===== config.mk =====
export PLATFORM = asap7
export DESIGN_NAME = mips_main_control_flat
export DESIGN_NICKNAME = d
export VERILOG_FILES = /design/src/rtl/mips_main_control_if.sv /design/src/rtl/mips_main_control.sv /design/src/flat_wrapper.sv
export SDC_FILE = /design/constraint.sdc
export NUM_CORES = 1
export LEC_CHECK = 0
export BUFFER_PORTS_ARGS = -buffer_cell BUFx2_ASAP7_75t_R
export CAP_MARGIN = 20
export CELL_PAD_IN_SITES_DETAIL_PLACEMENT = 2
export CELL_PAD_IN_SITES_GLOBAL_PLACEMENT = 2
export CORE_ASPECT_RATIO = 1.25
export CORE_MARGIN = 1
export CORE_UTILIZATION = 28
export CORNER = WC
export CTS_BUF_LIST = BUFx8_ASAP7_75t_R
export DETAILED_ROUTE_END_ITERATION = 10
export GPL_TIMING_DRIVEN = 1
export PLACE_DENSITY = 0.92
export SYNTH_ARGS = -nofsm -noshare
export SYNTH_HDL_FRONTEND = slang
export SYNTH_SLANG_ARGS = --single-unit

===== constraint.sdc =====
# times in ps, capacitances in fF
create_clock -name clk -period 360 [get_ports clk]
set_clock_uncertainty 5 [all_clocks]
set_input_delay 36 -clock clk [delete_from_list [all_inputs] [get_ports clk]]
set_output_delay 36 -clock clk [all_outputs]
set_load 1 [all_outputs]

===== src/rtl/mips_main_control_if.sv =====
// Control bundle between the multicycle MIPS main control unit and the
// datapath: instruction opcode and memory handshake in, mux selects,
// write strobes and ALUOp out.
interface mips_main_control_if;
  logic [5:0] op_code;
  logic       mem_ready;
  logic       IorD;
  logic       MemWrite;
  logic       IRWrite;
  logic       RegDst;
  logic       MemtoReg;
  logic       RegWrite;
  logic       ALUSrcA;
  logic [1:0] ALUSrcB;
  logic [1:0] ALUOp;
  logic       zero_ext;
  logic [1:0] PCSrc;
  logic       PCWrite;
  logic       branch_eq;
  logic       branch_ne;
  logic       illegal_op;
  logic [3:0] state;

  // Control unit side.
  modport master (
    input  op_code, mem_ready,
    output IorD, MemWrite, IRWrite, RegDst, MemtoReg, RegWrite, ALUSrcA,
           ALUSrcB, ALUOp, zero_ext, PCSrc, PCWrite, branch_eq, branch_ne,
           illegal_op, state
  );

  // Datapath / IR / memory side.
  modport slave (
    output op_code, mem_ready,
    input  IorD, MemWrite, IRWrite, RegDst, MemtoReg, RegWrite, ALUSrcA,
           ALUSrcB, ALUOp, zero_ext, PCSrc, PCWrite, branch_eq, branch_ne,
           illegal_op, state
  );
endinterface


===== src/rtl/mips_main_control.sv =====
// Multicycle MIPS main control unit: Moore FSM stepping each instruction
// through fetch/decode/execute/memory/writeback and driving datapath
// selects, write strobes and the ALUOp code for alu_control.
module mips_main_control (
  input  logic                clk,
  input  logic                rstb,
  mips_main_control_if.master bus
);

  localparam logic [3:0] S_FETCH    = 4'd0;
  localparam logic [3:0] S_DECODE   = 4'd1;
  localparam logic [3:0] S_MEMADR   = 4'd2;
  localparam logic [3:0] S_MEMREAD  = 4'd3;
  localparam logic [3:0] S_MEMWB    = 4'd4;
  localparam logic [3:0] S_MEMWRITE = 4'd5;
  localparam logic [3:0] S_EXECUTE  = 4'd6;
  localparam logic [3:0] S_ALUWB    = 4'd7;
  localparam logic [3:0] S_BRANCH   = 4'd8;
  localparam logic [3:0] S_IEXEC    = 4'd9;
  localparam logic [3:0] S_IWB      = 4'd10;
  localparam logic [3:0] S_JUMP     = 4'd11;

  localparam logic [5:0] OP_RTYPE = 6'h00;
  localparam logic [5:0] OP_J     = 6'h02;
  localparam logic [5:0] OP_BEQ   = 6'h04;
  localparam logic [5:0] OP_BNE   = 6'h05;
  localparam logic [5:0] OP_ADDI  = 6'h08;
  localparam logic [5:0] OP_SLTI  = 6'h0A;
  localparam logic [5:0] OP_ANDI  = 6'h0C;
  localparam logic [5:0] OP_ORI   = 6'h0D;
  localparam logic [5:0] OP_XORI  = 6'h0E;
  localparam logic [5:0] OP_LW    = 6'h23;
  localparam logic [5:0] OP_SW    = 6'h2B;

  logic [3:0] state_r;
  logic [3:0] next_state_s;

  logic       iord_s;
  logic       mem_write_s;
  logic       ir_write_s;
  logic       reg_dst_s;
  logic       mem_to_reg_s;
  logic       reg_write_s;
  logic       alu_src_a_s;
  logic [1:0] alu_src_b_s;
  logic [1:0] alu_op_s;
  logic       zero_ext_s;
  logic [1:0] pc_src_s;
  logic       pc_write_s;
  logic       branch_eq_s;
  logic       branch_ne_s;
  logic       illegal_op_s;

  // Logical immediates (ANDI/ORI/XORI) use a zero-extended immediate.
  function automatic logic is_logic_imm(input logic [5:0] op);
    return (op == OP_ANDI) || (op == OP_ORI) || (op == OP_XORI);
  endfunction

  // Every opcode this unit knows how to sequence.
  function automatic logic is_supported(input logic [5:0] op);
    case (op)
      OP_RTYPE, OP_J, OP_BEQ, OP_BNE, OP_ADDI, OP_SLTI,
      OP_ANDI, OP_ORI, OP_XORI, OP_LW, OP_SW: return 1'b1;
      default:                                 return 1'b0;
    endcase
  endfunction

  // State register; reset drops straight back to FETCH without a clock.
  always_ff @(posedge clk or negedge rstb) begin
    if (!rstb) begin
      state_r <= S_FETCH;
    end else begin
      state_r <= next_state_s;
    end
  end

  // Next-state sequencing; memory states wait on mem_ready, 12-15 recover to FETCH.
  always_comb begin
    next_state_s = S_FETCH;
    case (state_r)
      S_FETCH:    next_state_s = bus.mem_ready ? S_DECODE : S_FETCH;
      S_DECODE: begin
        case (bus.op_code)
          OP_LW, OP_SW:                              next_state_s = S_MEMADR;
          OP_RTYPE:                                  next_state_s = S_EXECUTE;
          OP_BEQ, OP_BNE:                            next_state_s = S_BRANCH;
          OP_ADDI, OP_SLTI, OP_ANDI, OP_ORI, OP_XORI: next_state_s = S_IEXEC;
          OP_J:                                      next_state_s = S_JUMP;
          default:                                   next_state_s = S_FETCH;
        endcase
      end
      S_MEMADR: begin
        case (bus.op_code)
          OP_LW:   next_state_s = S_MEMREAD;
          OP_SW:   next_state_s = S_MEMWRITE;
          default: next_state_s = S_FETCH;
        endcase
      end
      S_MEMREAD:  next_state_s = bus.mem_ready ? S_MEMWB : S_MEMREAD;
      S_MEMWB:    next_state_s = S_FETCH;
      S_MEMWRITE: next_state_s = bus.mem_ready ? S_FETCH : S_MEMWRITE;
      S_EXECUTE:  next_state_s = S_ALUWB;
      S_ALUWB:    next_state_s = S_FETCH;
      S_BRANCH:   next_state_s = S_FETCH;
      S_IEXEC:    next_state_s = S_IWB;
      S_IWB:      next_state_s = S_FETCH;
      S_JUMP:     next_state_s = S_FETCH;
      default:    next_state_s = S_FETCH;
    endcase
  end

  // Per-state datapath controls; only a few signals look at op_code or mem_ready.
  always_comb begin
    iord_s       = 1'b0;
    mem_write_s  = 1'b0;
    ir_write_s   = 1'b0;
    reg_dst_s    = 1'b0;
    mem_to_reg_s = 1'b0;
    reg_write_s  = 1'b0;
    alu_src_a_s  = 1'b0;
    alu_src_b_s  = 2'b00;
    alu_op_s     = 2'b00;
    zero_ext_s   = 1'b0;
    pc_src_s     = 2'b00;
    pc_write_s   = 1'b0;
    branch_eq_s  = 1'b0;
    branch_ne_s  = 1'b0;
    illegal_op_s = 1'b0;
    case (state_r)
      S_FETCH: begin
        alu_src_b_s = 2'b01;
        ir_write_s  = bus.mem_ready;
        pc_write_s  = bus.mem_ready;
      end
      S_DECODE: begin
        alu_src_b_s  = 2'b11;
        illegal_op_s = ~is_supported(bus.op_code);
      end
      S_MEMADR: begin
        alu_src_a_s = 1'b1;
        alu_src_b_s = 2'b10;
      end
      S_MEMREAD: begin
        iord_s = 1'b1;
      end
      S_MEMWB: begin
        mem_to_reg_s = 1'b1;
        reg_write_s  = 1'b1;
      end
      S_MEMWRITE: begin
        iord_s      = 1'b1;
        mem_write_s = 1'b1;
      end
      S_EXECUTE: begin
        alu_src_a_s = 1'b1;
        alu_op_s    = 2'b10;
      end
      S_ALUWB: begin
        reg_dst_s   = 1'b1;
        reg_write_s = 1'b1;
      end
      S_BRANCH: begin
        alu_src_a_s = 1'b1;
        alu_op_s    = 2'b01;
        pc_src_s    = 2'b01;
        branch_eq_s = (bus.op_code == OP_BEQ);
        branch_ne_s = (bus.op_code == OP_BNE);
      end
      S_IEXEC: begin
        alu_src_a_s = 1'b1;
        alu_src_b_s = 2'b10;
        alu_op_s    = 2'b11;
        zero_ext_s  = is_logic_imm(bus.op_code);
      end
      S_IWB: begin
        reg_write_s = 1'b1;
        zero_ext_s  = is_logic_imm(bus.op_code);
      end
      S_JUMP: begin
        pc_src_s   = 2'b10;
        pc_write_s = 1'b1;
      end
      default: begin
        alu_src_b_s = 2'b00;
      end
    endcase
  end

  // Strobes are qualified by rstb so nothing writes while reset is held.
  assign bus.MemWrite   = mem_write_s  & rstb;
  assign bus.IRWrite    = ir_write_s   & rstb;
  assign bus.RegWrite   = reg_write_s  & rstb;
  assign bus.PCWrite    = pc_write_s   & rstb;
  assign bus.branch_eq  = branch_eq_s  & rstb;
  assign bus.branch_ne  = branch_ne_s  & rstb;
  assign bus.illegal_op = illegal_op_s & rstb;

  assign bus.IorD     = iord_s;
  assign bus.RegDst   = reg_dst_s;
  assign bus.MemtoReg = mem_to_reg_s;
  assign bus.ALUSrcA  = alu_src_a_s;
  assign bus.ALUSrcB  = alu_src_b_s;
  assign bus.ALUOp    = alu_op_s;
  assign bus.zero_ext = zero_ext_s;
  assign bus.PCSrc    = pc_src_s;
  assign bus.state    = state_r;

endmodule


===== src/flat_wrapper.sv =====
// flat-port wrapper written by rule: the top's interface ports become plain ports
module mips_main_control_flat 
  (clk, rstb, bus_op_code, bus_mem_ready, bus_IorD, bus_MemWrite, bus_IRWrite, bus_RegDst, bus_MemtoReg, bus_RegWrite, bus_ALUSrcA, bus_ALUSrcB, bus_ALUOp, bus_zero_ext, bus_PCSrc, bus_PCWrite, bus_branch_eq, bus_branch_ne, bus_illegal_op, bus_state);
  mips_main_control_if bus_i ();
  input  logic clk;
  input  logic rstb;
  input wire logic [$bits(bus_i.op_code)-1:0] bus_op_code;
  input wire logic [$bits(bus_i.mem_ready)-1:0] bus_mem_ready;
  output wire logic [$bits(bus_i.IorD)-1:0] bus_IorD;
  output wire logic [$bits(bus_i.MemWrite)-1:0] bus_MemWrite;
  output wire logic [$bits(bus_i.IRWrite)-1:0] bus_IRWrite;
  output wire logic [$bits(bus_i.RegDst)-1:0] bus_RegDst;
  output wire logic [$bits(bus_i.MemtoReg)-1:0] bus_MemtoReg;
  output wire logic [$bits(bus_i.RegWrite)-1:0] bus_RegWrite;
  output wire logic [$bits(bus_i.ALUSrcA)-1:0] bus_ALUSrcA;
  output wire logic [$bits(bus_i.ALUSrcB)-1:0] bus_ALUSrcB;
  output wire logic [$bits(bus_i.ALUOp)-1:0] bus_ALUOp;
  output wire logic [$bits(bus_i.zero_ext)-1:0] bus_zero_ext;
  output wire logic [$bits(bus_i.PCSrc)-1:0] bus_PCSrc;
  output wire logic [$bits(bus_i.PCWrite)-1:0] bus_PCWrite;
  output wire logic [$bits(bus_i.branch_eq)-1:0] bus_branch_eq;
  output wire logic [$bits(bus_i.branch_ne)-1:0] bus_branch_ne;
  output wire logic [$bits(bus_i.illegal_op)-1:0] bus_illegal_op;
  output wire logic [$bits(bus_i.state)-1:0] bus_state;
  assign bus_i.op_code = bus_op_code;
  assign bus_i.mem_ready = bus_mem_ready;
  assign bus_IorD = bus_i.IorD;
  assign bus_MemWrite = bus_i.MemWrite;
  assign bus_IRWrite = bus_i.IRWrite;
  assign bus_RegDst = bus_i.RegDst;
  assign bus_MemtoReg = bus_i.MemtoReg;
  assign bus_RegWrite = bus_i.RegWrite;
  assign bus_ALUSrcA = bus_i.ALUSrcA;
  assign bus_ALUSrcB = bus_i.ALUSrcB;
  assign bus_ALUOp = bus_i.ALUOp;
  assign bus_zero_ext = bus_i.zero_ext;
  assign bus_PCSrc = bus_i.PCSrc;
  assign bus_PCWrite = bus_i.PCWrite;
  assign bus_branch_eq = bus_i.branch_eq;
  assign bus_branch_ne = bus_i.branch_ne;
  assign bus_illegal_op = bus_i.illegal_op;
  assign bus_state = bus_i.state;
  mips_main_control u_core (.clk(clk), .rstb(rstb), .bus(bus_i));
endmodule

===== asap7_excerpts/config.mk =====
# Excerpt of asap7/config.mk
# A value set with ?= is a default, which the design's own settings replace.
export DONT_USE_CELLS          = *x1p*_ASAP7* *xp*_ASAP7*
export DONT_USE_CELLS          += SDF* ICG*
export PLACE_DENSITY ?= 0.60
export MIN_ROUTING_LAYER       ?= M2
export MIN_CLK_ROUTING_LAYER   ?= M4
export MAX_ROUTING_LAYER       ?= M7

===== asap7_excerpts/tech.lef =====
# Excerpt of asap7/lef/asap7_tech_1x_201209.lef
LAYER M2
  TYPE ROUTING ;
  DIRECTION HORIZONTAL ;
  WIDTH 0.018 ;
  PITCH 0.045 0.036 ;
END M2
LAYER M3
  TYPE ROUTING ;
  DIRECTION VERTICAL ;
  PITCH 0.036 ;
  WIDTH 0.018 ;
END M3
LAYER M4
  TYPE ROUTING ;
  DIRECTION HORIZONTAL ;
  PITCH 0.048 ;
  WIDTH 0.024 ;
END M4
LAYER M5
  TYPE ROUTING ;
  DIRECTION VERTICAL ;
  PITCH 0.048 ;
  WIDTH 0.024 ;
END M5
LAYER M6
  TYPE ROUTING ;
  DIRECTION HORIZONTAL ;
  PITCH 0.064 ;
  WIDTH 0.032 ;
END M6
LAYER M7
  TYPE ROUTING ;
  DIRECTION VERTICAL ;
  PITCH 0.064 ;
  WIDTH 0.032 ;
  TYPE ROUTING ;
  DIRECTION VERTICAL ;
END M7
# Excerpt of asap7/lef/asap7sc7p5t_28_R_1x_220121a.lef
SITE asap7sc7p5t
  CLASS CORE ;
  SIZE 0.054 BY 0.270 ;
END asap7sc7p5t

===== asap7_excerpts/setRC.tcl =====
# Excerpt of asap7/setRC.tcl
# kohm/um and fF/um, for estimates until the routed wires are extracted.
set_layer_rc -layer M2 -resistance 4.62311E-02 -capacitance 1.84542E-01
set_layer_rc -layer M3 -resistance 3.63251E-02 -capacitance 1.53955E-01
set_layer_rc -layer M4 -resistance 2.03083E-02 -capacitance 1.89434E-01
set_layer_rc -layer M5 -resistance 1.93005E-02 -capacitance 1.71593E-01
set_layer_rc -layer M6 -resistance 1.18619E-02 -capacitance 1.76146E-01
set_layer_rc -layer M7 -resistance 1.25311E-02 -capacitance 1.47030E-01
set_wire_rc -signal -resistance 3.23151E-02 -capacitance 1.73323E-01
set_wire_rc -clock -resistance 5.13971E-02 -capacitance 1.44549E-01

===== asap7_excerpts/cells.lib =====
/* Parts of the Liberty data used for synthesis and timing (excerpt, values as in the source). It
   holds, for a selection of cell families, the type with the most total area after synthesis of the
   first run. Some cells of the worst setup path after layout of the first run are included. Delay
   tables are given for some arcs of that path, cut to the rows and columns near its slews and
   loads. Of an arc's conditions, only those that set its delay on the path are kept. Further tables
   are examples, with their first few index points only. All files have the units and conditions of
   the first. Other cells, attributes and tables are omitted. */
/* asap7/lib/NLDM/asap7sc7p5t_AO_RVT_SS_nldm_211120.lib.gz */
library (asap7sc7p5t_AO_RVT_SS_nldm_211120) {
  delay_model : table_lookup;
  capacitive_load_unit (1,ff);
  leakage_power_unit : "1pW";
  time_unit : "1ps";
  voltage_unit : "1V";
  nom_temperature : 100;
  nom_voltage : 0.63;
  operating_conditions (PVT_0P63V_100C) {
    process : 1;
    temperature : 100;
    voltage : 0.63;
  }
  lu_table_template (delay_template_7x7_x1) {
    variable_1 : input_net_transition;
    variable_2 : total_output_net_capacitance;
  }
  cell (AO21x1_ASAP7_75t_R) {
    area : 0.08748;
    leakage_power () {
      value : 1595.57;
    }
    pin (Y) {
      direction : output;
      function : "(A1 * A2) + (B)";
    }
    pin (A1) {
      direction : input;
      capacitance : 0.514506;
      rise_capacitance : 0.514506;
      fall_capacitance : 0.50706;
    }
    pin (A2) {
      direction : input;
      capacitance : 0.528252;
      rise_capacitance : 0.528014;
      fall_capacitance : 0.528252;
    }
    pin (B) {
      direction : input;
      capacitance : 0.529141;
      rise_capacitance : 0.525341;
      fall_capacitance : 0.529141;
    }
  }
  cell (AO22x1_ASAP7_75t_R) {
    area : 0.13122;
    pin (Y) {
      direction : output;
      function : "(A1 * A2) + (B1 * B2)";
      timing () {
        related_pin : "B1";
        timing_sense : positive_unate;
        timing_type : combinational;
        when : "(!A1 * A2 * B2)";
        cell_fall (delay_template_7x7_x1) {
          index_1 ("10, 20");
          index_2 ("0.72, 1.44");
          values ( \
            "38.6059, 43.6592", \
            "41.4585, 46.5315" \
          );
        }
      }
    }
    pin (A1) {
      direction : input;
      capacitance : 0.347415;
      rise_capacitance : 0.347415;
      fall_capacitance : 0.346017;
    }
    pin (A2) {
      direction : input;
      capacitance : 0.380679;
      rise_capacitance : 0.378304;
      fall_capacitance : 0.380679;
    }
    pin (B1) {
      direction : input;
      capacitance : 0.36981;
      rise_capacitance : 0.36981;
      fall_capacitance : 0.365026;
    }
    pin (B2) {
      direction : input;
      capacitance : 0.395381;
      rise_capacitance : 0.395381;
      fall_capacitance : 0.395198;
    }
  }
}
/* asap7/lib/NLDM/asap7sc7p5t_INVBUF_RVT_SS_nldm_220122.lib.gz */
library (asap7sc7p5t_INVBUF_RVT_SS_nldm_211120) {
  lu_table_template (delay_template_7x7_x1) {
    variable_1 : input_net_transition;
    variable_2 : total_output_net_capacitance;
  }
  cell (BUFx12f_ASAP7_75t_R) {
    area : 0.26244;
    leakage_power () {
      value : 11315.4;
    }
    pin (Y) {
      direction : output;
      function : "A";
    }
    pin (A) {
      direction : input;
      capacitance : 2.17579;
      rise_capacitance : 2.17579;
      fall_capacitance : 2.17482;
    }
  }
  cell (BUFx3_ASAP7_75t_R) {
    area : 0.08748;
    pin (Y) {
      direction : output;
      function : "A";
      timing () {
        related_pin : "A";
        timing_sense : positive_unate;
        timing_type : combinational;
        cell_fall (delay_template_7x7_x1) {
          index_1 ("10, 20, 40");
          index_2 ("1.44, 2.88");
          values ( \
            "26.432, 29.8185", \
            "30.0864, 33.4763", \
            "37.0392, 40.4033" \
          );
        }
      }
    }
    pin (A) {
      direction : input;
      capacitance : 0.587707;
      rise_capacitance : 0.587656;
      fall_capacitance : 0.587707;
    }
  }
  cell (INVx1_ASAP7_75t_R) {
    area : 0.04374;
    leakage_power () {
      value : 707.158;
    }
    pin (Y) {
      direction : output;
      function : "!A";
    }
    pin (A) {
      direction : input;
      capacitance : 0.578766;
      rise_capacitance : 0.578766;
      fall_capacitance : 0.578112;
    }
  }
  cell (INVx5_ASAP7_75t_R) {
    area : 0.10206;
    pin (Y) {
      direction : output;
      function : "!A";
      timing () {
        related_pin : "A";
        timing_sense : negative_unate;
        timing_type : combinational;
        cell_rise (delay_template_7x7_x1) {
          index_1 ("40, 80");
          index_2 ("2.88, 5.76");
          values ( \
            "17.801, 23.7823", \
            "23.2695, 31.507" \
          );
        }
      }
    }
    pin (A) {
      direction : input;
      capacitance : 2.69779;
      rise_capacitance : 2.69779;
      fall_capacitance : 2.69494;
    }
  }
}
/* asap7/lib/NLDM/asap7sc7p5t_SEQ_RVT_SS_nldm_220123.lib */
library (asap7sc7p5t_SEQ_RVT_SS_nldm_220123) {
  power_lut_template (passive_power_template_7x1) {
    variable_1 : input_transition_time;
  }
  cell (DFFASRHQNx1_ASAP7_75t_R) {
    area : 0.37908;
    leakage_power () {
      value : 4004.39;
    }
    pin (QN) {
      direction : output;
      function : "IQN";
    }
    pin (CLK) {
      direction : input;
      capacitance : 0.433982;
      rise_capacitance : 0.433982;
      fall_capacitance : 0.433396;
      internal_power () {
        when : "(!D * !RESETN * !SETN * !QN)";
        rise_power (passive_power_template_7x1) {
          index_1 ("5, 10");
          values ( \
            "0.212268, 0.210696" \
          );
        }
      }
    }
    pin (D) {
      direction : input;
      capacitance : 0.527811;
      rise_capacitance : 0.527811;
      fall_capacitance : 0.521693;
    }
    pin (RESETN) {
      direction : input;
      capacitance : 0.704025;
      rise_capacitance : 0.704025;
      fall_capacitance : 0.701066;
    }
    pin (SETN) {
      direction : input;
      capacitance : 1.02641;
      rise_capacitance : 1.02641;
      fall_capacitance : 1.0259;
    }
    ff (IQN,IQNN) {
      clear : "!SETN";
      clocked_on : "CLK";
      next_state : "!D";
      preset : "!RESETN";
    }
  }
}
/* asap7/lib/NLDM/asap7sc7p5t_SIMPLE_RVT_SS_nldm_211120.lib.gz */
library (asap7sc7p5t_SIMPLE_RVT_SS_nldm_211120) {
  lu_table_template (delay_template_7x7_x1) {
    variable_1 : input_net_transition;
    variable_2 : total_output_net_capacitance;
  }
  cell (AND2x4_ASAP7_75t_R) {
    area : 0.1458;
    pin (Y) {
      direction : output;
      function : "(A * B)";
      timing () {
        related_pin : "B";
        timing_sense : positive_unate;
        timing_type : combinational;
        cell_rise (delay_template_7x7_x1) {
          index_1 ("20, 40, 80");
          index_2 ("2.88, 5.76");
          values ( \
            "31.7077, 37.3114", \
            "37.8685, 43.4613", \
            "46.6679, 52.425" \
          );
        }
      }
    }
    pin (A) {
      direction : input;
      capacitance : 0.952813;
      rise_capacitance : 0.952813;
      fall_capacitance : 0.933266;
    }
    pin (B) {
      direction : input;
      capacitance : 0.914873;
      rise_capacitance : 0.914334;
      fall_capacitance : 0.914873;
    }
  }
  cell (AND3x1_ASAP7_75t_R) {
    area : 0.08748;
    leakage_power () {
      value : 1507.8;
    }
    pin (Y) {
      direction : output;
      function : "(A * B * C)";
    }
    pin (A) {
      direction : input;
      capacitance : 0.548668;
      rise_capacitance : 0.547046;
      fall_capacitance : 0.548668;
    }
    pin (B) {
      direction : input;
      capacitance : 0.511133;
      rise_capacitance : 0.511133;
      fall_capacitance : 0.501984;
    }
    pin (C) {
      direction : input;
      capacitance : 0.510343;
      rise_capacitance : 0.510343;
      fall_capacitance : 0.499426;
    }
  }
}

* Use of the excerpt's cells after synthesis of the first run
** Cells by type
- DFFASRHQNx1 :: number 4, area 1.516 um^2
- AND3x1 :: number 14, area 1.225 um^2
- AO21x1 :: number 6, area 0.525 um^2
- BUFx12f :: number 2, area 0.525 um^2
- AO22x1 :: number 3, area 0.394 um^2
- INVx1 :: number 9, area 0.394 um^2
- AND2x4 :: number 2, area 0.292 um^2
- INVx5 :: number 1, area 0.102 um^2
- types not in the excerpt (21) :: number 42, area 4.228 um^2
- all cells :: number 83, area 9.200 um^2

* Slew, load and delay along the final worst setup path of the first run
Extracted parasitics: loads include the wires, and delays are computed at the effective capacitance, not at the whole load.
** Start of the path
- Path kind :: reg-to-output
- Launch clock arrival :: 57.3 ps
** Arcs
- DFFASRHQNx1 :: arc CLK to QN, transitions rise to fall, input wire delay 0.0 ps, input slew 13.4 ps, load 4.50 fF, arc delay 118.3 ps
- INVx5 :: arc A to Y, transitions fall to rise, input wire delay 0.4 ps, input slew 78.7 ps, load 1.58 fF, arc delay 19.4 ps
- AND2x4 :: arc B to Y, transitions rise to rise, input wire delay 0.1 ps, input slew 23.8 ps, load 4.02 fF, arc delay 35.0 ps
- BUFx3 :: arc A to Y, transitions rise to rise, input wire delay 0.5 ps, input slew 23.8 ps, load 2.96 fF, arc delay 32.3 ps
- NOR2x1 :: arc A to Y, transitions rise to fall, input wire delay 0.2 ps, input slew 20.7 ps, load 0.58 fF, arc delay 16.9 ps
- AO22x1 :: arc B1 to Y, transitions fall to fall, input wire delay 0.1 ps, input slew 15.4 ps, load 0.80 fF, arc delay 40.7 ps
- AND2x2 :: arc B to Y, transitions fall to fall, input wire delay 0.1 ps, input slew 18.2 ps, load 0.69 fF, arc delay 30.6 ps
- BUFx3 :: arc A to Y, transitions fall to fall, input wire delay 0.0 ps, input slew 12.1 ps, load 1.19 fF, arc delay 26.6 ps
** End of the path
- Arrival :: 378.5 ps
- Required time :: 319.0 ps
- Slack :: -59.5 ps

==> metrics, run 1 <==
DP HPWL=251 um; synthesis-to-finish area growth=70.5%; Synth cell types=29; CTS tree=built; vias in the first global route=1,086; GPL Wtd Cong=0.517; Initial Utilization=0.292; status=finished with violations; Via density=5.26; Leak=257 nW; transition time of the tightest slew-check pin=87.1 ps; H-tree Lvls=1; Slew Limit Fails=0; largest net degree at the start of global routing=13; core box area=31.5 um2; Routed Antenna Nets=0; Synth Area per Inst=0.111 um2; Synth Cell Area=9.20 um2; Sink Count=4; Psw=26.6 uW; Worst VDD drop=2.64 mV; Arr. time, crit path=379 ps; worst hold path class=primary input to asynchronous set/reset pin; Worst path slowest cell=DFFASRHQNx1; routed length per placed instance=1.97 um; Worst setup SP type=flop; nets=154; cells after synthesis=83; Clock Path Buffers=2; # IOs=31; Site Rows=23; Fill cells=241; Finished Layout Cells=189; endpoint class of the critical path=output pin; Die Width=7.13 um; number of diodes=0; Seq/Total Area, Yosys=0.165; final setup vio count=17; Slew HR=0.728; Int Power=55.8 uW; Clk pwr share=0.325; minimum clock period=420 ps; Yosys reg bits=4; Die ar.=59.9 um2; total routed wirelength=372 um; total track usage=0.0768; crit-path max cell delay=118 ps; Skew-Pair Late Insertion Delay=57 ps; end-of-flow core utilization=0.498; PwrDens=5270 nW/um2; Max-cap violations=0; port bufs=30; Req. time, crit path=319 ps; design area=15.7 um2; fin crit share=1.17; CTS Buf Count=3; vias=994; CP cell instances=INVx5, AND2x4, BUFx3, NOR2x1, AO22x1, AND2x2, BUFx3; failing checks=negative setup slack; initial detailed-routing violation count=31; CTS clk-pin slew, worst paths=13 ps; switching share of power=0.322; Setup TNS=-644 ps; R2R cell count=7; combinational share of power=0.555; hold violation count in the final report=0; most frequent cells in the layout=BUFx2, BUFx3, AND3x1, INVx1, AO21x1; RSZ-0062 raised after global routing=yes; Placed Instances=168; detailed-route DRC error count=0; root buffer cell=BUFx8; final worst setup slack=-59.5 ps; commonest non-fill, non-tap cell in the layout=BUFx2; first-pass GRT wire length=553 um; Die Y=8.41 um; max FFs per register=4; Crit path top cell by count=BUFx3; DRT Pass-1 Iters=3; total gr overflow=0; YS warnings=1; Max Fclk=2380 MHz; Post-Place Cell Area=13.0 um2; Reg power frac=0.120; worst-path fanout max=4; worst setup path class=flop to output pin; share of cells above drive strength 1=0.573
[logic make-up (layout without fill, tap and decap cells)]
group,count (synthesis),count (layout),share of synthesized area
AND/OR/NAND/NOR,41,41,0.422
AO/OA/AOI/OAI,18,18,0.228
buffers and inverters,18,75,0.163
flip-flops,4,4,0.165
other,1,4,0.00475
XOR/XNOR,1,1,0.0174
[through the flow]
step / worst slack (ps) / power, mW / hold slack [ps]
floorplan: 20.0 / 0.0353 / 2.75
global placement: 0.181 / 0.0439 / 36.7
detailed placement: -10.4 / 0.0445 / 37.5
CTS: -55.3 / 0.0784 / 12.8
global route: -66.5 / 0.0851 / 22.3
finish: -59.5 / 0.0827 / 18.2
[per-layer routing]
metal  GRT usage  up-vias  routed length, um
M7             0        -                  0
M6             0        0                  0
M5        0.0202        0                  7
M4        0.0168        8                 22
M3         0.194       48                226
M2         0.132      526                116
M1             -      412                  -
[cell usage after synthesis]
library cell   n  area, um2
AND2x2         6      0.525
AND2x4         2      0.292
AND3x1        14       1.22
AND3x2         1      0.102
AND4x1         5      0.510
AND5x1         2      0.233
AO211x2        1      0.233
AO21x1         6      0.525
AO221x1        1      0.146
AO22x1         3      0.394
AO32x1         2      0.233
AOI21x1        2      0.233
BUFx12f        2      0.525
BUFx2          3      0.219
DFFASRHQNx1    4       1.52
INVx1          9      0.394
INVx2          2      0.117
INVx5          1      0.102
INVx8          1      0.146
NAND2x1        2      0.175
NOR2x1         4      0.350
OA211x2        1      0.117
OA21x2         1      0.102
OAI21x1        1      0.117
OR2x2          1     0.0875
OR3x1          3      0.262
OR5x1          1      0.117
TIEHIx1        1     0.0437
XOR2x2         1      0.160
[power by group through the flow]
stage	Sequential [mW]	Combinational [mW]	Clock (mW)
after floorplan	0.00939	0.0259	0
after global placement	0.00990	0.0340	0
after detailed placement	0.0100	0.0345	0
after CTS	0.00982	0.0416	0.0270
after global routing	0.0100	0.0479	0.0272
final	0.00992	0.0459	0.0269
[worst max-delay path: cells and delay by family (launching register included)]
| family | cells | cell delay (ps) |
|---|---|---|
| buffers and inverters | 3 | 78 |
| AO/OA/AOI/OAI | 1 | 41 |
| flip-flops | 1 | 118 |
| AND/OR/NAND/NOR | 3 | 82 |
[final cells by class]
cell class / instances / area [um2] / area share
multi-input cells: 60 / 6.37 / 0.406
repair buffers: 59 / 4.99 / 0.318
tie cells: 4 / 0.175 / 0.0112
clock buffers: 3 / 0.525 / 0.0335
well taps: 46 / 1.34 / 0.0855
flip-flops and latches: 4 / 1.52 / 0.0967
inverters: 13 / 0.773 / 0.0493
[final timing paths]
check | from | slack, ps | to
setup / recovery | u_core.bus.state[0] | -60 | bus_RegWrite
hold / removal | rstb | 18 | u_core.bus.state[0]
setup reg to reg | u_core.bus.state[0] | -43 | u_core.bus.state[0]
hold reg to reg | u_core.bus.state[3] | 128 | u_core.bus.state[3]
max in group asynchronous | rstb | 314 | u_core.bus.state[3]
min in group clk | bus_mem_ready | 27 | u_core.bus.state[2]
[what timing repair did]
action | in CTS | in global routing
hold buffers | 1 | 0
setup buffers | 10 | 7
setup endpoints to repair | 19 | 18
gates resized for setup | 20 | 14
endpoints found under the hold margin | 4 | 0
gates cloned | 0 | 0
pin swaps | 8 | 7
Note: power is estimated with default switching activity, not from simulation.
==> inputs of run 2 (changes only) <==
- CAP_MARGIN: 20 -> 40
- PLACE_DENSITY: 0.92 -> 0.87
==> run 2 against run 1 <==
Compared with the run above:
- sequential share of layout area fell by 0.18 points
- sequential power down 0.8%
- critical endpoint is now bus_illegal_op
- global-route usage down 0.16 points
- highest routed layer unchanged
- the flow still finishes with violations (negative setup slack)
==> metrics, run 2 (synthesis results as in run 1) <==
status=finished with violations; failing checks=negative setup slack; multi-input logic area=6.37 um2 (unchanged); most frequent cells in the layout=BUFx2, BUFx3, AND3x1, BUFx6f, INVx1; Max Fclk=2420 MHz (+1.6%); M3 Wirelength=212 um (-6.2%); Routed Antenna Nets=0 (unchanged); total track usage=0.0752 (-0.00159); minimum clock period=413 ps (-6.41 ps); port bufs=30 (unchanged); Worst setup SP type=flop; CP cell instances=INVx5, AND2x4, AND3x1, AND4x1, AND2x2, BUFx3; Slew Limit Fails=0 (unchanged); hold violation count in the final report=0 (unchanged); max FFs per register=4 (unchanged); Fill cells=237 (-1.7%); DP HPWL=241 um (-4.1%); core box area=31.5 um2 (unchanged); Site Rows=23 (unchanged); root buffer cell=BUFx8; Final Power=85.7 uW (+3.7%); initial detailed-routing violation count=15 (-52%); Finished Layout Cells=188 (-0.53%); reg-to-reg critical path startpoint=u_core.bus.state[0]; CTS clk-pin slew, worst paths=14 ps (about the same); first-pass GRT wire length=551 um (-0.36%); total routed wirelength=365 um (-1.9%); nets=153 (-0.65%); worst setup path class=flop to output pin; total gr overflow=0 (unchanged); # IOs=31 (unchanged); CTS Buf Count=3 (unchanged); Leak=266 nW (+3.5%); Die ar.=59.9 um2 (unchanged); M4 WL=18 um (-18%); Slew HR=0.721 (-0.00647); routed length per placed instance=1.94 um (-1.4%); Worst path slowest cell=DFFASRHQNx1; Skew-Pair Late Insertion Delay=58 ps (about the same); Req. time, crit path=319 ps (about the same); worst-path fanout max=3 (-1); CTS tree=built; M2 Wirelength=124 um (+6.9%); Worst Setup SP=u_core.bus.state[0]; GPL Wtd Cong=0.484 (-6.5%); Max-cap violations=0 (unchanged); Placed Instances=164 (-2.4%); RSZ-0062 raised after global routing=yes; final worst setup slack=-53.1 ps (+6.41 ps); Arr. time, crit path=372 ps (-6 ps); Die Y=8.41 um (unchanged); final setup vio count=18 (+1); transition time of the tightest slew-check pin=89.2 ps (+2.07 ps); fin crit share=1.15 (-0.0178); Die Width=7.13 um (unchanged); PwrDens=5360 nW/um2 (+1.8%); number of diodes=0 (unchanged); post-place setup slack=-6.88 ps (+3.55 ps); vias in the first global route=1,120 (+3.1%); share of cells above drive strength 1=0.570 (-0.00300); Clock Path Buffers=2 (unchanged); DRT Pass-1 Iters=2 (-1); Sink Count=4 (unchanged); commonest non-fill, non-tap cell in the layout=BUFx2; synthesis-to-finish area growth=73.7%; Initial Utilization=0.292 (unchanged); Via density=5.52 (+4.9%); Worst VDD drop=2.21 mV (-16%); worst hold path class=primary input to asynchronous set/reset pin; crit-path max cell delay=120 ps (about the same); endpoint class of the critical path=output pin; largest net degree at the start of global routing=13 (unchanged); detailed-route DRC error count=0 (unchanged); sequential cell area=1.52 um2 (unchanged); end-of-flow core utilization=0.507 (+0.00925); H-tree Lvls=1 (unchanged); vias=1,037 (+4.3%)
==> run 2: changes by cell type in the layout (fill, tap and decap cells not counted) <==
cell	change
INVx2	+1
INVx3	-1
BUFx2	-3
BUFx3	-4
BUFx6f	+6
==> run 2: worst max-delay path: cells and delay by family, from the launching register on <==
family / cells / cell delay, ps
simple gates: 4 / 149
buf+inv: 2 / 45
flops: 1 / 120
==> run 2: final timing paths <==
check,endpoint,slack (ps),cells after the start
setup / recovery,bus_illegal_op,-53,6
hold / removal,u_core.bus.state[3],13,2
setup reg to reg,u_core.bus.state[2],-32,6
hold reg to reg,u_core.bus.state[3],131,2
max in group asynchronous,u_core.bus.state[2],318,2
min in group clk,u_core.bus.state[2],30,2
==> run 2: what timing repair did <==
action	in CTS	in global routing
gates resized for setup	28	8
endpoints found under the setup margin	17	18
setup buffers	14	6
hold buffers	1	0
pin swaps	10	7
hold endpoints to repair	4	0
==> run 2: metal layers <==
metal / share of wire / track usage / up-vias
M7: 0 / 0 / -
M6: 0 / 0 / 0
M5: 0.025 / 0.0202 / 0
M4: 0.049 / 0.0203 / 15
M3: 0.58 / 0.188 / 48
M2: 0.34 / 0.128 / 564
M1: - / - / 410
==> run 2: where the power goes <==
group | internal, mW | total [mW] | switching (mW)
Sequential | 0.00828 | 0.00984 | 0.00155
Clock | 0.0220 | 0.0275 | 0.00554
Combinational | 0.0277 | 0.0484 | 0.0204
Total | 0.0580 | 0.0857 | 0.0275
==> run 2: cell type report <==
| cell class | instances | share of cell area |
|---|---|---|
| inverter | 13 | 0.0474 |
| timing repair buffer | 58 | 0.331 |
| tap | 46 | 0.0839 |
| sequential | 4 | 0.0949 |
| tie | 4 | 0.0109 |
| clock buffer | 3 | 0.0328 |
| multi-input combinational | 60 | 0.399 |
==> run 2: stage by stage <==
stage | TNS (ps) | area [um2] | hold WS, ps
2_1_floorplan | 0 | 9.33 | 2.75
3_3_place_gp | -0.0763 | 12.8 | 36.5
3_5_place_dp | -12.1 | 12.8 | 36.7
4_1_cts | -452 | 15.3 | 13.6
5_1_grt | -673 | 16.0 | 15.8
6_report | -540 | 16.0 | 13.0
==> inputs of run 3 (changes only) <==
- MAX_ROUTING_LAYER: default -> M5
==> run 3 against run 2 <==
Compared with the run above:
- the run still ends with negative setup slack unresolved
- worst setup slack gained 2.4 ps
- final area up 1.6%
- routed wire length increased by 3.0%
- count of clock-buffer cells in the layout is the same
- global-route usage grew 3.3 points
- fmax up 0.58%
- sequential share of layout area shrank 0.14 points
- cell count fell by 1.6%
- highest routed layer unchanged
==> metrics, run 3 (synthesis results as in run 1) <==
worst-path fanout max=6 (+3); fin crit share=1.14 (-0.00660); Clock Path Buffers=2 (unchanged); core box area=31.5 um2 (unchanged); Placed Instances=164 (unchanged); Die Width=7.13 um (unchanged); CTS Buf Count=3 (unchanged); Sink Count=4 (unchanged); R2R cell count=6 (unchanged); vias=1,052 (+1.4%); buffer and inverter count on the worst path=2 (unchanged); Worst setup SP type=flop; Slew HR=0.744 (+0.0223); max FFs per register=4 (unchanged); Routed Antenna Nets=0 (unchanged); nets=150 (-2.0%); CTS tree=built; DP HPWL=245 um (+1.6%); crit-path max cell delay=110 ps (-10 ps); M3 Wirelength=215 um (+1.4%); port bufs=30 (unchanged); post-place setup slack=-6.52 ps (+0.361 ps); Max Fclk=2430 MHz (+0.58%); Site Rows=23 (unchanged); DRT Pass-1 Iters=3 (+1); routed length per placed instance=2.03 um (+4.7%); Finished Layout Cells=185 (-1.6%); vias in the first global route=1,100 (-1.8%); most frequent cells in the layout=BUFx3, BUFx2, BUFx6f, AND3x1, INVx1; endpoint class of the critical path=output pin; root buffer cell=BUFx8; worst hold path class=primary input to asynchronous set/reset pin; GPL Wtd Cong=0.550 (+14%); Arr. time, crit path=370 ps (-2 ps); commonest non-fill, non-tap cell in the layout=BUFx3; final worst setup slack=-50.7 ps (+2.38 ps); Die Y=8.41 um (unchanged); Worst VDD drop=2.31 mV (+4.6%); total track usage=0.108 (+0.0326); transition time of the tightest slew-check pin=82.0 ps (-7.14 ps); CTS clk-pin slew, worst paths=14 ps (about the same); CP cell instances=BUFx6f, AND2x4, NOR2x2, AO22x2, AND2x2, BUFx3; Initial Utilization=0.292 (unchanged); hold violation count in the final report=0 (unchanged); detailed-route DRC error count=0 (unchanged); Leak=277 nW (+4.0%); Via density=5.69 (+3.1%); Req. time, crit path=319 ps (about the same); worst setup path class=flop to output pin; synthesis-to-finish area growth=76.4%; M2 Wirelength=126 um (+1.6%); first-pass GRT wire length=603 um (+9.4%); Fill cells=235 (-0.84%); RR Endpoint=u_core.bus.state[0]; failing checks=negative setup slack; PwrDens=5370 nW/um2 (about the same); total gr overflow=0 (unchanged); RSZ-0062 raised after global routing=yes; status=finished with violations; Worst path slowest cell=DFFASRHQNx1; Crit path max-delay family=flip-flops; reg2reg setup slack=-31 ps (+2 ps); share of cells above drive strength 1=0.583 (+0.0123); initial detailed-routing violation count=18 (+3); Skew-Pair Late Insertion Delay=58 ps (about the same); # IOs=31 (unchanged); M4 WL=19 um (+5.6%); Final Power=87.1 uW (+1.6%); number of diodes=0 (unchanged); H-tree Lvls=1 (unchanged); Slew Limit Fails=0 (unchanged); minimum clock period=411 ps (-2.38 ps); total routed wirelength=376 um (+3.0%); Max-cap violations=0 (unchanged); final setup vio count=20 (+2); largest net degree at the start of global routing=13 (unchanged); Die ar.=59.9 um2 (unchanged); reg-to-reg critical path startpoint=u_core.bus.state[0]; uppermost layer routed=M5
## run 3: final cells by class
| cell class | count | area [um2] | share of cell area |
|---|---|---|---|
| clock buffers | 3 | 0.525 | 0.0323 |
| inverters | 13 | 0.758 | 0.0467 |
| multi-input cells | 60 | 6.56 | 0.404 |
| flip-flops and latches | 4 | 1.52 | 0.0934 |
| well taps | 46 | 1.34 | 0.0827 |
| tie cells | 4 | 0.175 | 0.0108 |
| repair buffers | 55 | 5.35 | 0.330 |
## run 3: per-layer routing
| metal | vias up | global-route usage |
|---|---|---|
| M6 | 0 | - |
| M5 | 0 | 0.0268 |
| M7 | - | - |
| M4 | 14 | 0.0133 |
| M2 | 573 | 0.149 |
| M1 | 404 | - |
| M3 | 61 | 0.205 |
## run 3: per-stage QoR
stage                     hold slack, ps  cell area (um2)  setup TNS [ps]   util
after detailed placement            37.3             12.8           -11.3  0.406
after CTS                           15.1             15.8            -380  0.500
after floorplan                     2.75             9.33               0      -
final                               15.5             16.2            -593  0.515
after global routing                17.6             16.2            -697  0.515
after global placement              38.0             12.8               0  0.406
## run 3: timing repair
action                                 CTS  global route
resized for setup                       40             9
pin swaps                               13             7
hold buffers                             1             0
endpoints found under the hold margin    4             0
setup endpoints to repair               17            19
setup buffers                           14             3
## run 3: worst max-delay path by stage
stage	startpoint	to	depth (start not counted)
6_report	u_core.bus.state[0]	bus_RegWrite	6
5_1_grt	u_core.bus.state[0]	bus_illegal_op	6
4_1_cts	u_core.bus.state[0]	bus_illegal_op	6
3_5_place_dp	u_core.bus.state[1]	u_core.bus.state[0]	6
3_3_place_gp	u_core.bus.state[0]	bus_illegal_op	6
2_1_floorplan	u_core.bus.state[0]	bus_illegal_op	6
## run 3: power by group
| part | internal, mW | total, mW | switching, mW |
|---|---|---|---|
| logic | 0.0288 | 0.0500 | 0.0209 |
| registers | 0.00828 | 0.00975 | 0.00146 |
| clock network | 0.0220 | 0.0274 | 0.00542 |
